`config.mk`:
```
export PLATFORM = ihp-sg13g2
export DESIGN_NAME = apb_cmd_master
export DESIGN_NICKNAME = d
export VERILOG_FILES = /design/src/rtl/apb_cmd_master.sv
export SDC_FILE = /design/constraint.sdc
export NUM_CORES = 1
export LEC_CHECK = 0
export BUFFER_PORTS_ARGS = -buffer_cell sg13g2_buf_2
export CORE_MARGIN = 35
export CORE_UTILIZATION = 53
export DETAILED_ROUTE_END_ITERATION = 10
export PLACE_DENSITY = 0.86
export SLEW_MARGIN = 30
export SYNTH_ARGS = -nofsm -noshare
export SYNTH_HDL_FRONTEND = slang
export SYNTH_SLANG_ARGS = --single-unit
```
`constraint.sdc`:
```
create_clock -name pclk -period 2 [get_ports pclk]
set_input_delay 0.2 -clock pclk [delete_from_list [all_inputs] [get_ports pclk]]
set_output_delay 0.2 -clock pclk [all_outputs]
set_load 0.02 [all_outputs]
```
`src/rtl/apb_cmd_master.sv`:
```
// APB requester: takes one command on a valid/ready port, runs SETUP/ACCESS, returns a one-cycle response.
// Optional ACCESS wait-state abort is enabled by defining APB_TIMEOUT_EN.
module apb_cmd_master #(
    parameter int ADDR_W         = 5,
    parameter int DATA_W         = 8,
    parameter int TIMEOUT_CYCLES = 16
) (
    input  logic              pclk,
    input  logic              preset,
    input  logic              cmd_valid,
    output logic              cmd_ready,
    input  logic              cmd_write,
    input  logic [ADDR_W-1:0] cmd_addr,
    input  logic [DATA_W-1:0] cmd_wdata,
    output logic              rsp_valid,
    output logic [DATA_W-1:0] rsp_rdata,
    output logic              rsp_err,
    output logic              psel,
    output logic              penable,
    output logic              pwrite,
    output logic [ADDR_W-1:0] paddr,
    output logic [DATA_W-1:0] pwdata,
    input  logic              pready,
    input  logic [DATA_W-1:0] prdata,
    output logic [1:0]        dbg_state
);

    // Handshake: a command transfers on a posedge where cmd_valid && cmd_ready;
    // cmd_ready depends only on the state, never on cmd_valid.
    typedef enum logic [1:0] {
        ST_IDLE   = 2'd0,
        ST_SETUP  = 2'd1,
        ST_ACCESS = 2'd2
    } state_t;

    state_t              r_state;
    logic                r_psel;
    logic                r_penable;
    logic                r_pwrite;
    logic [ADDR_W-1:0]   r_paddr;
    logic [DATA_W-1:0]   r_pwdata;
    logic                r_rsp_valid;
    logic [DATA_W-1:0]   r_rsp_rdata;

`ifdef APB_TIMEOUT_EN
    localparam int CNT_W = $clog2(TIMEOUT_CYCLES + 1);
    logic [CNT_W-1:0]    r_wait_cnt;
    logic                r_rsp_err;
`else
    logic                w_unused_timeout_cfg;
    assign w_unused_timeout_cfg = (TIMEOUT_CYCLES == 0);
`endif

    always_ff @(posedge pclk) begin
        if (preset) begin
            r_state     <= ST_IDLE;
            r_psel      <= 1'b0;
            r_penable   <= 1'b0;
            r_pwrite    <= 1'b0;
            r_paddr     <= '0;
            r_pwdata    <= '0;
            r_rsp_valid <= 1'b0;
            r_rsp_rdata <= '0;
`ifdef APB_TIMEOUT_EN
            r_wait_cnt  <= '0;
            r_rsp_err   <= 1'b0;
`endif
        end else begin
            r_rsp_valid <= 1'b0;
`ifdef APB_TIMEOUT_EN
            r_rsp_err   <= 1'b0;
`endif
            case (r_state)
                ST_IDLE: begin
                    if (cmd_valid) begin
                        r_pwrite <= cmd_write;
                        r_paddr  <= cmd_addr;
                        r_pwdata <= cmd_wdata;
                        r_psel   <= 1'b1;
                        r_state  <= ST_SETUP;
                    end
                end
                ST_SETUP: begin
                    r_penable  <= 1'b1;
                    r_state    <= ST_ACCESS;
`ifdef APB_TIMEOUT_EN
                    r_wait_cnt <= '0;
`endif
                end
                ST_ACCESS: begin
                    // pready on the final wait cycle still completes normally.
                    if (pready) begin
                        r_psel      <= 1'b0;
                        r_penable   <= 1'b0;
                        r_rsp_valid <= 1'b1;
                        r_rsp_rdata <= r_pwrite ? '0 : prdata;
                        r_state     <= ST_IDLE;
                    end
`ifdef APB_TIMEOUT_EN
                    else if (r_wait_cnt == CNT_W'(TIMEOUT_CYCLES - 1)) begin
                        r_psel      <= 1'b0;
                        r_penable   <= 1'b0;
                        r_rsp_valid <= 1'b1;
                        r_rsp_err   <= 1'b1;
                        r_rsp_rdata <= '0;
                        r_state     <= ST_IDLE;
                    end else begin
                        r_wait_cnt  <= r_wait_cnt + CNT_W'(1);
                    end
`endif
                end
                default: begin
                    r_state <= ST_IDLE;
                end
            endcase
        end
    end

    assign cmd_ready = (r_state == ST_IDLE);
    assign psel      = r_psel;
    assign penable   = r_penable;
    assign pwrite    = r_pwrite;
    assign paddr     = r_paddr;
    assign pwdata    = r_pwdata;
    assign rsp_valid = r_rsp_valid;
    assign rsp_rdata = r_rsp_rdata;
    assign dbg_state = r_state;

`ifdef APB_TIMEOUT_EN
    assign rsp_err   = r_rsp_err;
`else
    assign rsp_err   = 1'b0;
`endif

endmodule

```
# Word-level counts from Yosys, hierarchy flattened
# Index checks and enable logic that the tools add are counted.
# totals
reg_bits,27
wordCells,31
# op_classes
n_eq_ne,4
muxes,9
bitwise_logic,1
reduce_logical,9
# ops
op,n
two-way mux 8 bit,1
AND reduction 2 bit,4
case mux 2 bit (3 select lines),1
two-way mux 2 bit,2
"!= test 2 bit, second input constant",2
case mux 1 bit (2 select lines),2
nonzero test 2 bit,2
two-way mux 1 bit,3
AND reduction 3 bit,1
"== test 2 x 1 -> 1 bit, second input constant",1
"== test 2 bit, second input constant",1
zero test 2 bit,1
OR reduction 2 bit,1
inverter 1 bit,1

# Depth between registers and ports, before layout
# Gate-level depths: netlist of the first run.
# depth
ltp_word,3
ltp_mapped,5

# Worst setup path before layout of the first run
# Ideal clock, no wire load.
# synth_timing
path_type,register to register
startpoint,"register r_state[0], in the netlist dbg_state[0]"
endpoint,"register r_paddr[0], in the netlist paddr[0]"
setup_time_ns,0.122
arrival_ns,0.831
path_slack_ns,1.047
stages_incl_launch_ff,6
n_path_buf,2
synth_period_minus_slack_ns,0.953
path_cell_list,dfrbpq_1 -> nor2_2 -> and2_2 -> buf_8 -> buf_16 -> mux2_1
# synth_between
elab_chain_len,2
# synth_lines
item,line,rtl
start: declaration,36,state_t r_state;
start signal: assignment,56,r_state <= ST_IDLE;
start signal: assignment,80,r_state <= ST_SETUP;
start signal: assignment,85,r_state <= ST_ACCESS;
zero test 2 bit,--,
via cmd_ready,11,"output logic cmd_ready,"
AND reduction 2 bit (no source line),--,
end signal: assignment,77,r_paddr <= cmd_addr;
end: declaration,40,logic [ADDR_W-1:0] r_paddr;
# The timed path passes the listed nets, and every way through them passes these cells.
# A chain may end at the register's enable or synchronous reset.

# Final worst setup path of the first run
# layout_timing
startpoint,"register r_state[1], in the netlist dbg_state[1]"
endpoint,"register r_paddr[0], in the netlist paddr[0]"
# layout_between
elab_chain_len,2
# layout_lines
item,line,rtl
zero test 2 bit,73,case (r_state)
AND reduction 2 bit (no source line),--,
# Every way passes these cells.

==> results of run 1 <==
==> metal layers <==
layer | track usage, % | share of wire, % | vias up | wire, um
Metal1 | - | - | 565 | -
Metal2 | 10.22 | 58 | 442 | 3143
Metal3 | 5.991 | 41 | 12 | 2212
Metal4 | 0 | 1.7 | 0 | 90
Metal5 | 0 | 0 | - | 0
==> through the flow <==
stage	cells	util (%)	hold slack, ns
global route	211	75.40	0.1407
global placement	205	74.15	0.2731
detailed placement	205	74.15	0.2797
finish	211	75.40	0.1518
CTS	211	75.40	0.1487
floorplan	152	-	0.3051
==> worst max-delay path, cell delays in order (launching register included) <==
cell      delay, ns
dfrbpq_1       0.25
nor2_2         0.11
and2_2         0.19
buf_1          0.23
mux2_1         0.21
==> sequential cells by signal, summed over array words and instances, names as in the netlist <==
register and flops:
penable 1, dbg_state 2, psel 1, rsp_valid 1, rsp_rdata 8, paddr 5
pwdata 8, pwrite 1
==> synthesized netlist by cell type (all sizes together), types with 2 or more instances <==
cell type and count:
nor2b 34, inv 2, and2 2, o21ai 4, buf 9, nand3b 2, nand2b 7, dfrbpq 27
a21oi 8, mux2 14, nor2 4, nand3 2, nand2 8
==> cell families (layout without fill, tap and decap cells) <==
family / after synthesis / after routing / share of synthesized area, %
muxes: 14 / 14 / 11.04
and+or+nand+nor: 59 / 59 / 22.09
DFF: 27 / 27 / 55.52
AOI/OAI and AO/OA: 13 / 13 / 5.025
buffers and inverters: 11 / 70 / 5.712
other: 2 / 28 / 0.6093
==> final cells by class <==
type                            instances  area, um2  area share (%)
Multi-Input combinational cell         86      909.0           29.87
Sequential cell                        27       1323           43.47
Clock buffer                            5      45.36           1.491
Clock inverter                          1      5.443          0.1789
Tie cell                               28      203.2           6.679
Inverter                                2      10.89          0.3578
Timing Repair Buffer                   62      546.1           17.95
==> how the worst max path moves through the flow <==
stage	depth (start not counted)	end	start	slack (ns)
4_1_cts	4	paddr[0]	dbg_state[0]	0.91
3_5_place_dp	4	paddr[0]	dbg_state[0]	0.93
2_1_floorplan	5	paddr[0]	dbg_state[0]	1.05
6_report	4	paddr[0]	dbg_state[1]	0.89
3_3_place_gp	4	paddr[1]	dbg_state[0]	0.98
5_1_grt	4	pwdata[2]	dbg_state[1]	0.84
==> power by group through the flow <==
stage / Combinational [uW] / Clock [uW] / Sequential (uW)
floorplan: 79.1 / 0 / 798
global placement: 134 / 0 / 782
detailed placement: 138 / 0 / 783
CTS: 138 / 163 / 767
global route: 149 / 181 / 768
finish: 137 / 157 / 768
==> results.cfg, run 1 <==
[run_status]
status = finished clean

[placement]
finalWeightedCongestion = 0.5421
dp_slack_ns = 0.9307
hpwlAfterDp_um = 4716
postPlaceCellArea_mm2 = 0.002992
portBuffers = 53

[die]
core_mm2 = 0.004035
die_y_um = 137.0
die_w_um = 137.0
io_pins = 55
rows = 16
die_area_mm2 = 0.01878
num_tap_cells = 0
start_util_pct = 59.04

[drt]
routed_wl_um = 5445
drc = 0
drt_iter0_drc = 60
drtPass1Iterations = 4
final_antenna_net_count = 0
vias_per_cell = 4.829
wire_per_inst_um = 25.81
vias = 1019

[final_layout]
nNetsFinal = 238
final_area_mm2 = 0.003043
layout_common_cells = buf_2 (58), nor2b_1 (34), dfrbpq_1 (27), tiehi (27)
nFillCells = 200
diodes = 0
area_delta_synth_final_pct = 27.72
drive_gt1_share_pct = 30.81
final_common_cell = buf_2

[sta]
hold_violations = 0
fmax_ghz = 0.9025
relSlewSlack_pct = 91.41
final.setup_skew_ns = 0.007482
min_period_ns = 1.108
worstMarginPinSlew_ns = 0.2153
fanout_violations = 0
maxSlewViolCount = 0
setup_viol = 0
finalCritPeriodShare_pct = 55.40
fin_tns_setup_ns = 0
setup_ws_ns = 0.8920
rsz0062_at_grt = false

[cts]
cts_made_buffers = 5
clockRootBuffer = buf_2
cts_tree = built
htree_levels = 2
path_clk_slew_ns = 0.08
cts_setup_buffers = 0
clock_sinks = 27
cts_hold_buf = 0
clockBufferDepth = 2
ctsResizeCount = 0
clk_latency_ns = 0.21

[global_routing]
antenna_found_initial = 0
track_usage_pct = 3.941
grt_pass1_wl_um = 7970
grt-ovfl-total = 0
grt_start_max_net_pins = 9
first_global_vias = 1043

[synthesis]
synth_area_leader_cell = dfrbpq_1
yosysTopAreaCellShare_pct = 55.52
synth-main-ff-cell = dfrbpq_1
yosysWarningCount = 1
syn-cell-area_mm2 = 0.002382
synth_area_per_cell_um2 = 18.91
ys_ff_latch = 27
synth_area_leaders = dfrbpq_1 (56%), nor2b_1 (13%), mux2_1 (6.9%)
synth_cell_type_count = 22
postSynthCellCount = 126
seq_area_frac_synth_pct = 55.52

[worst_setup_path]
arrival_ns = 1.20
endpoint_kind = flop
r2r_cells = 4
worst_setup_path_start_kind = flop
path_max_fanout = 8
r2r-start = dbg_state[1]
timing.rr.end = paddr[0]
cp.required_ns = 2.09
r2r_setup_slack_ns = 0.89
crit_type = reg2reg

[power_and_ir_drop]
ir_drop_uv = 2783
p_comb_share_pct = 12.9
p_seq_share_pct = 72.3
p_leak_uw = 0.07731
finalPower_uw = 1062
power.switching_uw = 182.7
switching_share_pct = 17.20
power.share.clock_pct = 14.8
p_int_uw = 879.3
powerDensity_mw_per_mm2 = 349.1

[hold_path]
hold_end = rsp_rdata[5]
holdPathStages = 3
hold_class = in2reg
hold_path.startpoint = prdata[5]

[flow_run]
drv_cap = 0
No activity file was read; power rests on OpenSTA's default activity.
==> inputs of run 2 (changes only) <==
--- a/config.mk
+++ b/config.mk
@@ -7,9 +7,9 @@
 export LEC_CHECK = 0
 export BUFFER_PORTS_ARGS = -buffer_cell sg13g2_buf_2
 export CORE_MARGIN = 35
-export CORE_UTILIZATION = 53
+export CORE_UTILIZATION = 45
 export DETAILED_ROUTE_END_ITERATION = 10
-export PLACE_DENSITY = 0.86
+export PLACE_DENSITY = 0.77
 export SLEW_MARGIN = 30
 export SYNTH_ARGS = -nofsm -noshare
 export SYNTH_HDL_FRONTEND = slang
==> constraint.sdc (replaced) <==
create_clock -name pclk -period 1 [get_ports pclk]
set_input_delay 0.1 -clock pclk [delete_from_list [all_inputs] [get_ports pclk]]
set_output_delay 0.1 -clock pclk [all_outputs]
set_load 0.02 [all_outputs]
==> results.cfg, run 2 (synthesis gave the netlist of run 1 again) <==
[run_status]
status = finished clean

[placement]
hpwlAfterDp_um = 4877
portBuffers = 53
dp_slack_ns = 0.07107
finalWeightedCongestion = 0.5427

[flow_run]
drv_cap = 0

[final_layout]
nNetsFinal = 242
fin_util_pct = 63.21
drive_gt1_share_pct = 31.16
nFillCells = 260
final_common_cell = buf_2
layout_common_cells = buf_2 (54), nor2b_1 (34), dfrbpq_1 (27), tiehi (27), buf_1 (11)
area_delta_synth_final_pct = 30.85
diodes = 0

[sta]
finalCritPeriodShare_pct = 94.39
maxSlewViolCount = 0
fanout_violations = 0
hold_violations = 0
worstMarginPinSlew_ns = 0.1462
fmax_ghz = 1.059
fin_tns_setup_ns = 0
final.setup_skew_ns = 0.005460
setup_ws_ns = 0.05613
rsz0062_at_grt = false
setup_viol = 0
relSlewSlack_pct = 94.17
min_period_ns = 0.9439

[die]
die_area_mm2 = 0.02038
io_pins = 55
die_y_um = 142.8
start_util_pct = 48.31
num_tap_cells = 0
core_mm2 = 0.004932
rows = 18
die_w_um = 142.8

[worst_setup_path]
crit_type = reg2reg
endpoint_kind = flop
worst_setup_path_start_kind = flop
path_max_fanout = 8
arrival_ns = 1.03
cp.required_ns = 1.09

[cts]
cts_made_buffers = 5
cts_setup_buffers = 0
clockBufferDepth = 2
clock_sinks = 27
htree_levels = 2
cts_tree = built
clk_latency_ns = 0.20
path_clk_slew_ns = 0.05
clockRootBuffer = buf_4

[drt]
wire_per_inst_um = 25.94
vias = 1001
drc = 0
drtPass1Iterations = 4
drt_iter0_drc = 35
routed_wl_um = 5577
final_antenna_net_count = 0
vias_per_cell = 4.656
wl_metal2_um = 2956
wl_metal3_um = 2566
route.metal4.wl_um = 55

[global_routing]
track_usage_pct = 3.868
first_global_vias = 1123
grt_pass1_wl_um = 8186
grt_start_max_net_pins = 9
antenna_found_initial = 0
grt-ovfl-total = 0

[power_and_ir_drop]
finalPower_uw = 2236
p_leak_uw = 0.1310
powerDensity_mw_per_mm2 = 717.3
ir_drop_uv = 4682

[hold_path]
hold_class = in2reg
run 2: changes by cell type in the layout (fill, tap and decap cells not counted), sizes merged:
| cell | change |
|---|---|
| buf | +4 |
run 2: per-layer routing:
metal	global-route usage (%)	up-vias	share of wire [%]
Metal3	6.420	10	46
Metal5	0	-	0
Metal1	-	574	-
Metal2	9.350	417	53
Metal4	0	0	0.99
run 2: path summary, 6_finish.rpt:
| path | from | to | slack, ns | cells past startpoint |
|---|---|---|---|---|
| setup / recovery | dbg_state[0] | pwdata[1] | 0.06 | 4 |
| hold / removal | prdata[7] | rsp_rdata[7] | 0.09 | 3 |
| setup reg to reg | dbg_state[0] | pwdata[1] | 0.06 | 4 |
| hold reg to reg | rsp_rdata[3] | rsp_rdata[3] | 0.30 | 2 |
run 2: layout make-up:
class / instances / area [um2] / area share [%]
Multi-Input combinational cell: 86 / 909.0 / 29.16
Tie cell: 28 / 203.2 / 6.519
Clock inverter: 1 / 5.443 / 0.1746
Inverter: 2 / 10.89 / 0.3492
Sequential cell: 27 / 1323 / 42.43
Timing Repair Buffer: 66 / 593.3 / 19.03
Clock buffer: 5 / 72.58 / 2.328
run 2: critical path, stage by stage, from the launching register on:
cell and delay [ns]:
dfrbpq_1 0.25, nor2_2 0.09, and2_2 0.20, buf_8 0.12, mux2_2 0.17
run 2: what timing repair did:
item / 4_1_cts / 5_1_grt
setup endpoints to repair: 0 / 1
hold buffers: 0 / 0
resized for setup: 0 / 0
endpoints found under the hold margin: 0 / 0
run 2: report_power, final:
part           switching [uW]  internal [uW]  total, uW
registers                23.1           1530       1550
clock network             218            188        406
logic                     134            148        282
total                     374           1860       2240
run 2: through the flow:
stage	instance area [um2]	cells	hold WS, ns
2_1_floorplan	2571	152	0.2051
3_3_place_gp	3039	209	0.2768
3_5_place_dp	3039	209	0.2860
4_1_cts	3117	215	0.08372
5_1_grt	3117	215	0.08448
6_report	3117	215	0.08862
